==> config.mk <==
export PLATFORM = ihp-sg13g2
export DESIGN_NAME = reg_cmd_sequencer
export DESIGN_NICKNAME = d
export VERILOG_FILES = /design/src/rtl/reg_cmd_sequencer.sv
export SDC_FILE = /design/constraint.sdc
export NUM_CORES = 1
export LEC_CHECK = 0
export BUFFER_PORTS_ARGS = -buffer_cell sg13g2_buf_2
export CAP_MARGIN = 5
export CORE_AREA = 20 20 83 86
export CTS_CLUSTER_SIZE = 5
export DETAILED_ROUTE_END_ITERATION = 12
export DIE_AREA = 0 0 103 106
export PLACE_DENSITY = 0.46
export SLEW_MARGIN = 5
export SYNTH_ARGS = -nofsm -noshare
export SYNTH_HDL_FRONTEND = slang
export SYNTH_SLANG_ARGS = --single-unit
export TNS_END_PERCENT = 10
==> constraint.sdc <==
create_clock -name clk -period 1.2 [get_ports clk]
set_input_delay 0 -clock clk [delete_from_list [all_inputs] [get_ports clk]]
set_output_delay 0 -clock clk [all_outputs]
set_load 0.01 [all_outputs]
==> src/rtl/reg_cmd_sequencer.sv <==
// Micro-instruction sequencer for the X/Y/Z signed register datapath.
// Accepts one opcode per start/done handshake and emits per-register command codes.
module reg_cmd_sequencer #(
    parameter int AMT_W = 2
) (
    input  logic             clk,
    input  logic             rst_n,
    input  logic             start,
    input  logic [3:0]       opcode,
    input  logic [AMT_W-1:0] amt,
    output logic [2:0]       Tx,
    output logic [2:0]       Ty,
    output logic [2:0]       Tz,
    output logic             alu_sel,
    output logic             x_src,
    output logic             busy,
    output logic             done,
    output logic             err
);

    localparam logic [1:0] S_IDLE  = 2'd0;
    localparam logic [1:0] S_EXEC  = 2'd1;
    localparam logic [1:0] S_SHIFT = 2'd2;
    localparam logic [1:0] S_DONE  = 2'd3;

    localparam logic [2:0] CMD_HOLD   = 3'b000;
    localparam logic [2:0] CMD_LOAD   = 3'b001;
    localparam logic [2:0] CMD_SHIFTR = 3'b010;
    localparam logic [2:0] CMD_SHIFTL = 3'b011;
    localparam logic [2:0] CMD_RESET  = 3'b100;

    localparam logic [3:0] OP_NOP   = 4'b0000;
    localparam logic [3:0] OP_LDX   = 4'b0001;
    localparam logic [3:0] OP_LDY   = 4'b0010;
    localparam logic [3:0] OP_CLR   = 4'b0011;
    localparam logic [3:0] OP_ADD   = 4'b0100;
    localparam logic [3:0] OP_SUB   = 4'b0101;
    localparam logic [3:0] OP_SHRX  = 4'b0110;
    localparam logic [3:0] OP_SHLX  = 4'b0111;
    localparam logic [3:0] OP_MOVZX = 4'b1000;

    localparam logic [AMT_W-1:0] CNT_ZERO = '0;
    localparam logic [AMT_W-1:0] CNT_ONE  = AMT_W'(1);

    logic [1:0]       r_state;
    logic [3:0]       r_op;
    logic [AMT_W-1:0] r_cnt;

    logic             w_is_shift;
    logic [2:0]       w_shift_cmd;

    assign w_is_shift  = (r_op == OP_SHRX) || (r_op == OP_SHLX);
    assign w_shift_cmd = (r_op == OP_SHRX) ? CMD_SHIFTR : CMD_SHIFTL;

    // r_cnt holds the number of shifts still to issue, including the current one.
    always_ff @(posedge clk or negedge rst_n) begin
        if (!rst_n) begin
            r_state <= S_IDLE;
            r_op    <= OP_NOP;
            r_cnt   <= CNT_ZERO;
        end else begin
            case (r_state)
                S_IDLE: begin
                    if (start) begin
                        r_op    <= opcode;
                        r_cnt   <= amt;
                        r_state <= S_EXEC;
                    end
                end
                S_EXEC: begin
                    if (w_is_shift && (r_cnt > CNT_ONE)) begin
                        r_cnt   <= r_cnt - CNT_ONE;
                        r_state <= S_SHIFT;
                    end else begin
                        r_state <= S_DONE;
                    end
                end
                S_SHIFT: begin
                    if (r_cnt <= CNT_ONE) begin
                        r_state <= S_DONE;
                    end else begin
                        r_cnt <= r_cnt - CNT_ONE;
                    end
                end
                default: begin
                    r_state <= S_IDLE;
                end
            endcase
        end
    end

    // Outputs depend only on registered state so reset forces them idle at once.
    always_comb begin
        Tx      = CMD_HOLD;
        Ty      = CMD_HOLD;
        Tz      = CMD_HOLD;
        alu_sel = 1'b0;
        x_src   = 1'b0;
        busy    = (r_state != S_IDLE);
        done    = 1'b0;
        err     = 1'b0;
        case (r_state)
            S_EXEC: begin
                case (r_op)
                    OP_LDX:   Tx = CMD_LOAD;
                    OP_LDY:   Ty = CMD_LOAD;
                    OP_CLR: begin
                        Tx = CMD_RESET;
                        Ty = CMD_RESET;
                        Tz = CMD_RESET;
                    end
                    OP_ADD:   Tz = CMD_LOAD;
                    OP_SUB: begin
                        Tz      = CMD_LOAD;
                        alu_sel = 1'b1;
                    end
                    OP_SHRX, OP_SHLX: begin
                        if (r_cnt != CNT_ZERO) begin
                            Tx = w_shift_cmd;
                        end
                    end
                    OP_MOVZX: begin
                        Tx    = CMD_LOAD;
                        x_src = 1'b1;
                    end
                    default: ;
                endcase
            end
            S_SHIFT: begin
                Tx = w_shift_cmd;
            end
            S_DONE: begin
                done = 1'b1;
                err  = (r_op > OP_MOVZX);
            end
            default: ;
        endcase
    end

endmodule

==> ihp-sg13g2_excerpts/config.mk <==
# From ihp-sg13g2/config.mk (excerpt)
# The design's config.mk overrides what is set with ?=.
export DONT_USE_CELLS += \
sg13g2_lgcp_1 \
sg13g2_sighold \
sg13g2_slgcp_1 \
sg13g2_dfrbp_2
export IO_PLACER_V ?= Metal2
export IO_PLACER_H ?= Metal3
export CORE_MARGIN ?= 17.5
export PLACE_DENSITY ?= 0.65
export MIN_ROUTING_LAYER    ?= Metal2
export MAX_ROUTING_LAYER    ?= Metal5
==> ihp-sg13g2_excerpts/tech.lef <==
# From ihp-sg13g2/lef/sg13g2_tech.lef (excerpt)
LAYER Metal2
  TYPE ROUTING ;
  DIRECTION VERTICAL ;
  PITCH 0.48 ;
  WIDTH 0.20 ;
END Metal2
LAYER Metal3
  TYPE ROUTING ;
  DIRECTION HORIZONTAL ;
  PITCH 0.42 ;
  WIDTH 0.20 ;
END Metal3
LAYER Metal4
  TYPE ROUTING ;
  DIRECTION VERTICAL ;
  PITCH 0.48 ;
  WIDTH 0.20 ;
END Metal4
LAYER Metal5
  TYPE ROUTING ;
  DIRECTION HORIZONTAL ;
  PITCH 0.42 ;
  WIDTH 0.20 ;
END Metal5
# From ihp-sg13g2/lef/sg13g2_stdcell.lef (excerpt)
SITE CoreSite
  CLASS CORE ;
  SIZE 0.48 BY 3.78 ;
END CoreSite
==> ihp-sg13g2_excerpts/setRC.tcl <==
# From ihp-sg13g2/setRC.tcl (excerpt)
# kohm/um and pF/um, for estimates until the routed wires are extracted.
set_layer_rc -layer Metal2 -resistance 2.53519E-03 -capacitance 1.69121E-04
set_layer_rc -layer Metal3 -resistance 1.54329E-03 -capacitance 1.82832E-04
set_layer_rc -layer Metal4 -resistance 6.31424E-04 -capacitance 1.66454E-04
set_layer_rc -layer Metal5 -resistance 6.84051E-04 -capacitance 8.57431E-05
set_wire_rc -signal -resistance 2.07259E-03 -capacitance 1.73072E-04
set_wire_rc -clock -resistance 2.48603E-03 -capacitance 1.44812E-04
==> ihp-sg13g2_excerpts/cells.lib <==
/* An excerpt, not the whole library; the values are those that the flow read. It holds, for a
   selection of cell families, the type with the most total area after synthesis. It also covers
   part of the worst setup path after synthesis. Some of that path's arcs have their delay table,
   with only the index points near the path's slews and loads. Where several tables fit an arc's
   edges, the slowest sets its delay; tables that set no delay on this path are left out. Other
   cells, attributes and tables are omitted. */
/* ihp-sg13g2/lib/sg13g2_stdcell_typ_1p20V_25C.lib */
library (sg13g2_stdcell_typ_1p20V_25C) {
  delay_model : table_lookup;
  capacitive_load_unit (1,pf);
  leakage_power_unit : "1pW";
  time_unit : "1ns";
  voltage_unit : "1V";
  nom_temperature : 25;
  nom_voltage : 1.2;
  operating_conditions (sg13g2_stdcell_typ_1p20V_25C) {
    process : 1;
    temperature : 25;
    voltage : 1.2;
  }
  lu_table_template (TIMING_DELAY_7x7ds1) {
    variable_1 : input_net_transition;
    variable_2 : total_output_net_capacitance;
  }
  cell (sg13g2_a221oi_1) {
    area : 14.5152;
    pin (Y) {
      direction : "output";
      function : "!((A1*A2)+(B1*B2)+C1)";
      timing () {
        related_pin : "B2";
        timing_sense : negative_unate;
        timing_type : combinational;
        when : "(A1 * !A2 * B1 * !C1)";
        cell_rise (TIMING_DELAY_7x7ds1) {
          index_1 ("0.0186, 0.0966");
          index_2 ("0.001, 0.0234, 0.039");
          values ( \
            "0.107336, 0.3069, 0.444153", \
            "0.136267, 0.33759, 0.475176" \
          );
        }
      }
    }
    pin (A1) {
      direction : "input";
      capacitance : 0.00296655;
    }
    pin (A2) {
      direction : "input";
      capacitance : 0.00300247;
    }
    pin (B1) {
      direction : "input";
      capacitance : 0.00292453;
    }
    pin (B2) {
      direction : "input";
      capacitance : 0.00302059;
    }
    pin (C1) {
      direction : "input";
      capacitance : 0.0028559;
    }
  }
  cell (sg13g2_buf_8) {
    area : 23.5872;
    pin (X) {
      direction : "output";
      function : "A";
      timing () {
        related_pin : "A";
        timing_sense : positive_unate;
        timing_type : combinational;
        cell_fall (TIMING_DELAY_7x7ds1) {
          index_1 ("0.0186, 0.0966");
          index_2 ("0.001, 0.1872");
          values ( \
            "0.0630408, 0.128584", \
            "0.100198, 0.166951" \
          );
        }
      }
    }
    pin (A) {
      direction : "input";
      capacitance : 0.00856578;
    }
  }
  cell (sg13g2_dfrbpq_1) {
    area : 48.9888;
    cell_leakage_power : 510.516;
    pin (Q) {
      direction : "output";
      function : "IQ";
      timing () {
        related_pin : "CLK";
        timing_sense : non_unate;
        timing_type : rising_edge;
        cell_fall (TIMING_DELAY_7x7ds1) {
          index_1 ("0.0186, 0.0966");
          index_2 ("0.001, 0.0234");
          values ( \
            "0.154285, 0.209118", \
            "0.191894, 0.246853" \
          );
        }
      }
    }
    pin (CLK) {
      direction : "input";
      capacitance : 0.00276968;
    }
    pin (D) {
      direction : "input";
      capacitance : 0.00141962;
    }
    pin (RESET_B) {
      direction : "input";
      capacitance : 0.00508666;
    }
    ff (IQ,IQN) {
      clear : "RESET_B'";
      clocked_on : "CLK";
      next_state : "D";
    }
  }
  cell (sg13g2_mux2_1) {
    area : 18.144;
    cell_leakage_power : 246.339;
    pin (X) {
      direction : "output";
      function : "(!S*A0)+(S*A1)";
    }
    pin (A0) {
      direction : "input";
      capacitance : 0.00278055;
    }
    pin (A1) {
      direction : "input";
      capacitance : 0.00288461;
    }
    pin (S) {
      direction : "input";
      capacitance : 0.00505031;
    }
  }
  cell (sg13g2_nand2b_2) {
    area : 14.5152;
    pin (Y) {
      direction : "output";
      function : "!(!A_N*B)";
      timing () {
        related_pin : "A_N";
        timing_sense : positive_unate;
        timing_type : combinational;
        cell_fall (TIMING_DELAY_7x7ds1) {
          index_1 ("0.0186, 0.0966, 0.174");
          index_2 ("0.001, 0.0468");
          values ( \
            "0.0842136, 0.188233", \
            "0.122387, 0.226631", \
            "0.148539, 0.254066" \
          );
        }
      }
    }
    pin (A_N) {
      direction : "input";
      capacitance : 0.00219968;
    }
    pin (B) {
      direction : "input";
      capacitance : 0.00561566;
    }
  }
  cell (sg13g2_nor3_1) {
    area : 9.072;
    cell_leakage_power : 95.0841;
    pin (Y) {
      direction : "output";
      function : "!(A+B+C)";
      timing () {
        related_pin : "B";
        timing_sense : negative_unate;
        timing_type : combinational;
        cell_fall (TIMING_DELAY_7x7ds1) {
          index_1 ("0.0186, 0.0966, 0.174");
          index_2 ("0.001, 0.0234");
          values ( \
            "0.0273602, 0.0768107", \
            "0.0555303, 0.123415", \
            "0.071386, 0.158705" \
          );
        }
      }
    }
    pin (A) {
      direction : "input";
      capacitance : 0.00301098;
    }
    pin (B) {
      direction : "input";
      capacitance : 0.00302226;
    }
    pin (C) {
      direction : "input";
      capacitance : 0.00289876;
    }
  }
  cell (sg13g2_o21ai_1) {
    area : 9.072;
    cell_leakage_power : 126.64;
    pin (Y) {
      direction : "output";
      function : "!((A1+A2)*B1)";
    }
    pin (A1) {
      direction : "input";
      capacitance : 0.00337155;
    }
    pin (A2) {
      direction : "input";
      capacitance : 0.0033406;
    }
    pin (B1) {
      direction : "input";
      capacitance : 0.00320963;
    }
  }
  cell (sg13g2_or3_1) {
    area : 12.7008;
    pin (X) {
      direction : "output";
      function : "(A+B+C)";
      timing () {
        related_pin : "B";
        timing_sense : positive_unate;
        timing_type : combinational;
        cell_fall (TIMING_DELAY_7x7ds1) {
          index_1 ("0.0186, 0.0966, 0.174");
          index_2 ("0.001, 0.0234");
          values ( \
            "0.128107, 0.203094", \
            "0.156272, 0.231527", \
            "0.177169, 0.254006" \
          );
        }
      }
    }
    pin (A) {
      direction : "input";
      capacitance : 0.00259423;
    }
    pin (B) {
      direction : "input";
      capacitance : 0.00252763;
    }
    pin (C) {
      direction : "input";
      capacitance : 0.00240308;
    }
  }
}
* Word-level counts from Yosys, hierarchy flattened
Cells that the tools add are included.
** Word-level totals
- Register bits after elaboration :: 8
- Output and inout port bits :: 14
** Operators by class
- Reduce and logical (&&, ||, !) cells :: 12
- Eq/ne operators :: 15
- Add/sub/neg operators :: 1
- Order comparisons :: 3
- Multiplexer cells :: 22
** Operators with widths (count)
- 3-bit one-hot mux with 2 select lines :: 3
- 4-bit by 3-bit equality test with 1-bit output, second input constant :: 4
- 2-bit 2-to-1 mux :: 6
- 2-bit one-hot mux with 3 select lines :: 2
- 3-bit one-hot mux with 3 select lines :: 1
- 4-bit by 2-bit equality test with 1-bit output, second input constant :: 2
- 1-bit 2-to-1 mux :: 8
- 2-bit != test, second input constant :: 4
- 3-bit 2-to-1 mux :: 2
- 2-bit OR reduction :: 3
- 2-bit equality test, second input constant :: 2
- 4-bit by 1-bit equality test with 1-bit output, second input constant :: 1
- 4-bit equality test, second input constant :: 1
- 4-bit > comparator, second input constant :: 1
- 2-bit AND reduction :: 2
- 4-bit AND reduction :: 1
- 2-bit nonzero test :: 2
- 3-bit nonzero test :: 1
- 2-bit by 1-bit equality test with 1-bit output, second input constant :: 1
- 2-bit by 1-bit > comparator with 1-bit output, second input constant :: 1
- 2-bit by 1-bit less-or-equal comparator with 1-bit output, second input constant :: 1
- 2-bit logical NOT :: 1
- 2-bit by 1-bit subtractor with 2-bit output, second input constant :: 1
- 1-bit logical AND :: 1
- 1-bit logical OR :: 1

* Longest topological paths before layout
- Depth in word-level cells :: 5
- Depth in mapped cells :: 5
- Gate-level depth less buffers :: 4

* Worst setup path before layout
Ideal clock, no wire load.
- Path kind :: register to register
- Start :: reg r_state[1]
- End :: reg r_cnt[0]
- Required time :: 1.077 ns
- Setup time :: 0.123 ns
- Slack :: 0.313 ns
- Cell stages (with the launch flop) :: 6
- Arrival :: 0.764 ns
- Period minus slack after synthesis :: 0.887 ns
- Path through :: dfrbpq_1 > buf_8 > nand2b_2 > or3_1 > a221oi_1 > nor3_1
** On the way
- Cells in the longest elaborated chain, start to end :: 3
- Elaborated cells on any way between the ends :: 9
- Classes of those cells :: eq/ne (5); mux (1); reduce/logical (3)
** RTL lines
- start, declared :: RTL line 45 : logic [1:0] r_state;
- start signal, assigned :: RTL line 58 : r_state <= S_IDLE;
- start signal, assigned :: RTL line 67 : r_state <= S_EXEC;
- start signal, assigned :: RTL line 73 : r_state <= S_SHIFT;
- 2-bit equality test (tied with other cells) :: RTL line 62 : case (r_state)
- 2-bit != test (no line) or 3-bit nonzero test (tied branches)
- 4-bit AND reduction (no line)
- end signal, assigned :: RTL line 66 : r_cnt <= amt;
- end signal, assigned :: RTL line 72 : r_cnt <= r_cnt - CNT_ONE;
- end signal, assigned :: RTL line 82 : r_cnt <= r_cnt - CNT_ONE;
- end, declared :: RTL line 47 : logic [AMT_W-1:0] r_cnt;
Parallel ways exist; a longest one is shown, timed or not.
A chain may end at the register's enable or synchronous reset.

* Worst setup path in the final report
- Start :: reg r_state[1]
- End :: out Tx[0]
** On the way
- Cells in the longest elaborated chain, start to end :: 2
- Elaborated cells on any way between the ends :: 3
- Classes of those cells :: eq/ne (2); mux (1)
** RTL lines
- 2-bit equality test or 2-bit by 1-bit equality test with 1-bit output (tied branches) :: RTL line 102 : case (r_state)
- 3-bit one-hot mux with 2 select lines * :: RTL line 102
- end, declared :: RTL line 11 : output logic [2:0] Tx,
Every way passes the cells marked *; elsewhere a longest branch is shown, timed or not.

* The excerpt's cells in the synthesized netlist
** Instances and area
- dfrbpq_1 :: count 8, area of all instances 391.9 µm²
- nor3_1 :: count 9, area of all instances 81.6 µm²
- mux2_1 :: count 4, area of all instances 72.6 µm²
- o21ai_1 :: count 7, area of all instances 63.5 µm²
- buf_8 :: count 2, area of all instances 47.2 µm²
- a221oi_1 :: count 1, area of all instances 14.5 µm²
- nand2b_2 :: count 1, area of all instances 14.5 µm²
- or3_1 :: count 1, area of all instances 12.7 µm²
- other types (18) :: count 38, area of all instances 330.2 µm²
- total :: count 71, area of all instances 1028.7 µm²

* Worst setup path after synthesis, arc by arc
Ideal clock, no wire load.
** Start of the path
- Path kind :: register to register
- Launch clock arrival :: 0.0000 ns
** Arc by arc
- dfrbpq_1 :: timing arc CLK to Q, transitions rise to fall, input transition 0.0000 ns, output load 0.0084 pF, arc delay 0.1635 ns, output arrival 0.1635 ns
- buf_8 :: timing arc A to X, transitions fall to fall, input transition 0.0358 ns, output load 0.0257 pF, arc delay 0.0800 ns, output arrival 0.2434 ns
- nand2b_2 :: timing arc A_N to Y, transitions fall to fall, input transition 0.0258 ns, output load 0.0261 pF, arc delay 0.1448 ns, output arrival 0.3882 ns
- or3_1 :: timing arc B to X, transitions fall to fall, input transition 0.0902 ns, output load 0.0085 pF, arc delay 0.1790 ns, output arrival 0.5672 ns
- a221oi_1 :: timing arc B2 to Y, transitions fall to rise, input transition 0.0508 ns, output load 0.0030 pF, arc delay 0.1373 ns, output arrival 0.7045 ns
- nor3_1 :: timing arc B to Y, transitions rise to fall, input transition 0.1087 ns, output load 0.0014 pF, arc delay 0.0594 ns, output arrival 0.7639 ns
** End of the path
- Arrival :: 0.7639 ns
- Required time :: 1.0768 ns
- Slack :: 0.3130 ns

==> flow_metrics.env <==
export IMPL_pre_cts_ws_ps=257
export IMPL_syn_area_mm2=0.00103
export IMPL_worstMarginPinSlew_ps=200
export IMPL_cpMostUsedCell="nor3_1"
export IMPL_holdBufCountCts=0
export IMPL_viasPerCell=5.90
export IMPL_yosys_area_top_type="dfrbpq_1"
export IMPL_synth_cell_type_count=26
export IMPL_power_share_clock_pct=7.6
export IMPL_switchingPower_w=0.000488
export IMPL_syn_inst=71
export IMPL_crit_chain="nand2b_2, buf_1, nor3_1, nor3_1, o21ai_1, buf_2"
export IMPL_first_global_vias=570
export IMPL_ys_warnings_count=1
export IMPL_postSynthRegisterBits=8
export IMPL_min_to="r_cnt[1]"
export IMPL_vias=543
export IMPL_dieArea_mm2=0.0109
export IMPL_reg2regPathDepth=4
export IMPL_path_buf_inv=2
export IMPL_grt_overflow=0
export IMPL_power_leakage_nw=164
export IMPL_clkSinkCount=8
export IMPL_power_density_mw_per_mm2=1170
export IMPL_core_mm2=0.00377
export IMPL_diodes=0
export IMPL_rr_startpoint="r_op[2]"
export IMPL_metal2_usage_pct=8.28
export IMPL_cts_repair_timing_setup_buffer_count=0
export IMPL_clk_path_buf_depth=2
export IMPL_slowest_delay_ps=230
export IMPL_drc=0
export IMPL_tap_cells=0
export IMPL_setup_viol=0
export IMPL_status="completed"
export IMPL_start_kind="flop"
export IMPL_cts_resized=0
export IMPL_syn_area_per_cell_um2=14.5
export IMPL_crit_path_max_fanout=8
export IMPL_final_util_pct=31.5
export IMPL_cts_clk_slew_worst_paths_ps=50
export IMPL_combPwrFrac_pct=44.2
export IMPL_critPathArrivalTime_ps=1060
export IMPL_dp_cells=89
export IMPL_cts_tree="built"
export IMPL_crit_required_ps=1200
export IMPL_drt_iter0_markers=31
export IMPL_cts_buffers=3
export IMPL_cts_root_buf="buf_2"
export IMPL_cp_slowest_cell="dfrbpq_1"
export IMPL_numPortBuffers=20
export IMPL_hold_depth=3
export IMPL_max_freq_mhz=946
export IMPL_synthTopCellsByArea="dfrbpq_1 38%, nor3_1 7.9%, mux2_1 7.1%, o21ai_1 6.2%, buf_8 4.6%"
export IMPL_sequentialPowerShare_pct=48.2
export IMPL_reg2reg_slack_ps=260
export IMPL_rows=16
export IMPL_worstSetupPathType="flop to output pin"
export IMPL_drtPass1Iterations=4
export IMPL_worst_slack_ps=143
export IMPL_postRouteAntennaNets=0
export IMPL_worst_path_dominant_cell_family="simple AND/OR/NAND/NOR gates"
export IMPL_drv_fanout=0
export IMPL_final_nets=103
export IMPL_fp_dieW_um=103
export IMPL_initial_core_util_pct=27.3
export IMPL_synth_top_cell_area_share_pct=38.1
export IMPL_dieHeight_um=106
export IMPL_finalCritPeriodShare_pct=88.1
export IMPL_wl_per_cell_um=24.3
export IMPL_drt_wl_total_mm=2.24
export IMPL_clk_latency_ps=150
export IMPL_rsz0062_at_grt="false"
export IMPL_h_tree_depth=1
export IMPL_finalSetupTns_ps=0
export IMPL_grt_total_usage_pct=3.08
export IMPL_ir_drop_v=0.00250
export IMPL_grt_max_degree=9
export IMPL_swShare_pct=35.0
export IMPL_antenna_found_initial=0
export IMPL_reg2reg_to="r_cnt[0]"
export IMPL_grt_pass1_wl_mm=3.55
export IMPL_slew_headroom_pct=92.0
export IMPL_drive_above_1_share_pct=27.2
export IMPL_gp_congestion=0.531
export IMPL_finClkSkew_ps=9.38
export IMPL_hold_start="amt[1]"
export IMPL_finalHoldViolCount=0
export IMPL_busiest_layer="Metal2"
export IMPL_cap_violations=0
export IMPL_use_metal3_pct=4.61
export IMPL_slew_viol_final=0
export IMPL_areaGrowthSynthToFinish_pct=15.7
export IMPL_fin_cells=92
export IMPL_final_cell_mix="23 x buf_2, 9 x nor3_1, 8 x dfrbpq_1, 7 x o21ai_1"
export IMPL_io_pins=23
export IMPL_power_internal_w=0.000906
export IMPL_hold_path_class="input port to flop"
export IMPL_fin_crit_ps=1060
export IMPL_grt_use_metal4_pct=0
export IMPL_final_common_cell="buf_2"
export IMPL_endpoint_kind="output pin"
export IMPL_ys_seq_area_share_pct=38.1
export IMPL_dp_hpwl_mm=1.89
export IMPL_nFillCells=269
## Yosys cell counts (all sizes together)
master,number
dfrbpq,8
nor3,9
and3,1
buf,8
o21ai,7
nand2,5
xnor2,1
a21oi,2
or3,1
tielo,1
or2,3
a22oi,1
nand4,1
nor4,2
nand2b,5
nor2,2
a221oi,1
nand3b,1
nor2b,2
and2,1
mux2,4
inv,4
a21o,1
## flip-flops by register name (all words and copies together), names as in the netlist
signal and cells:
r_cnt 2, r_op 4, r_state 2
## power groups by stage
stage               clock [W]  combinational (W)  sequential, W
finish               0.000106           0.000616       0.000672
global route         0.000117           0.000692       0.000688
CTS                  0.000106           0.000623       0.000673
detailed placement          0           0.000620       0.000678
global placement            0           0.000623       0.000675
floorplan                   0           0.000519       0.000619
## worst reg2reg max path, stage delays in order, from the launching register on
cell and delay [ps]:
dfrbpq_1 240, nand2b_1 170, or3_1 210, a221oi_1 150, nor3_1 60
## worst max-delay path by stage
stage / to / slack, ps / cells after the start / from
4_1_cts: Tx[0] / 150 / 6 / r_state[1]
3_3_place_gp: r_cnt[0] / 300 / 4 / r_op[3]
2_1_floorplan: r_cnt[0] / 310 / 5 / r_state[1]
6_report: Tx[0] / 140 / 6 / r_state[1]
5_1_grt: Tx[0] / 50 / 6 / r_state[1]
3_5_place_dp: r_cnt[0] / 260 / 4 / r_op[2]
## kinds of logic after synthesis
kind of cell           share of synthesized area, %
AO/OA/AOI/OAI                                  11.6
XOR/XNOR                                       1.41
buffers and inverters                          10.9
flip-flops                                     38.1
multiplexers                                   7.05
other                                         0.705
AND/OR/NAND/NOR                                30.2
## per-stage QoR
| stage | total power (W) | cell area (um2) | hold WS [ps] |
|---|---|---|---|
| floorplan | 0.00114 | 1040 | 97.0 |
| global placement | 0.00130 | 1160 | 182 |
| detailed placement | 0.00130 | 1160 | 181 |
| CTS | 0.00140 | 1190 | 15.0 |
| global route | 0.00150 | 1190 | 29.9 |
| finish | 0.00139 | 1190 | 12.4 |
## layout make-up
type	instances	area, um2	share of cell area [%]
clock buffers	3	27.2	2.29
tie cells	2	14.5	1.22
repair buffers	25	218	18.3
inverters	4	21.8	1.83
flip-flops and latches	8	392	32.9
multi-input cells	50	517	43.4
## routing by layer
| layer | wire length (um) | part of all wire (%) |
|---|---|---|
| Metal2 | 1190 | 53 |
| Metal3 | 1010 | 45 |
| Metal5 | 0 | 0 |
| Metal4 | 41 | 1.8 |
(Power assumes the default switching activity.)
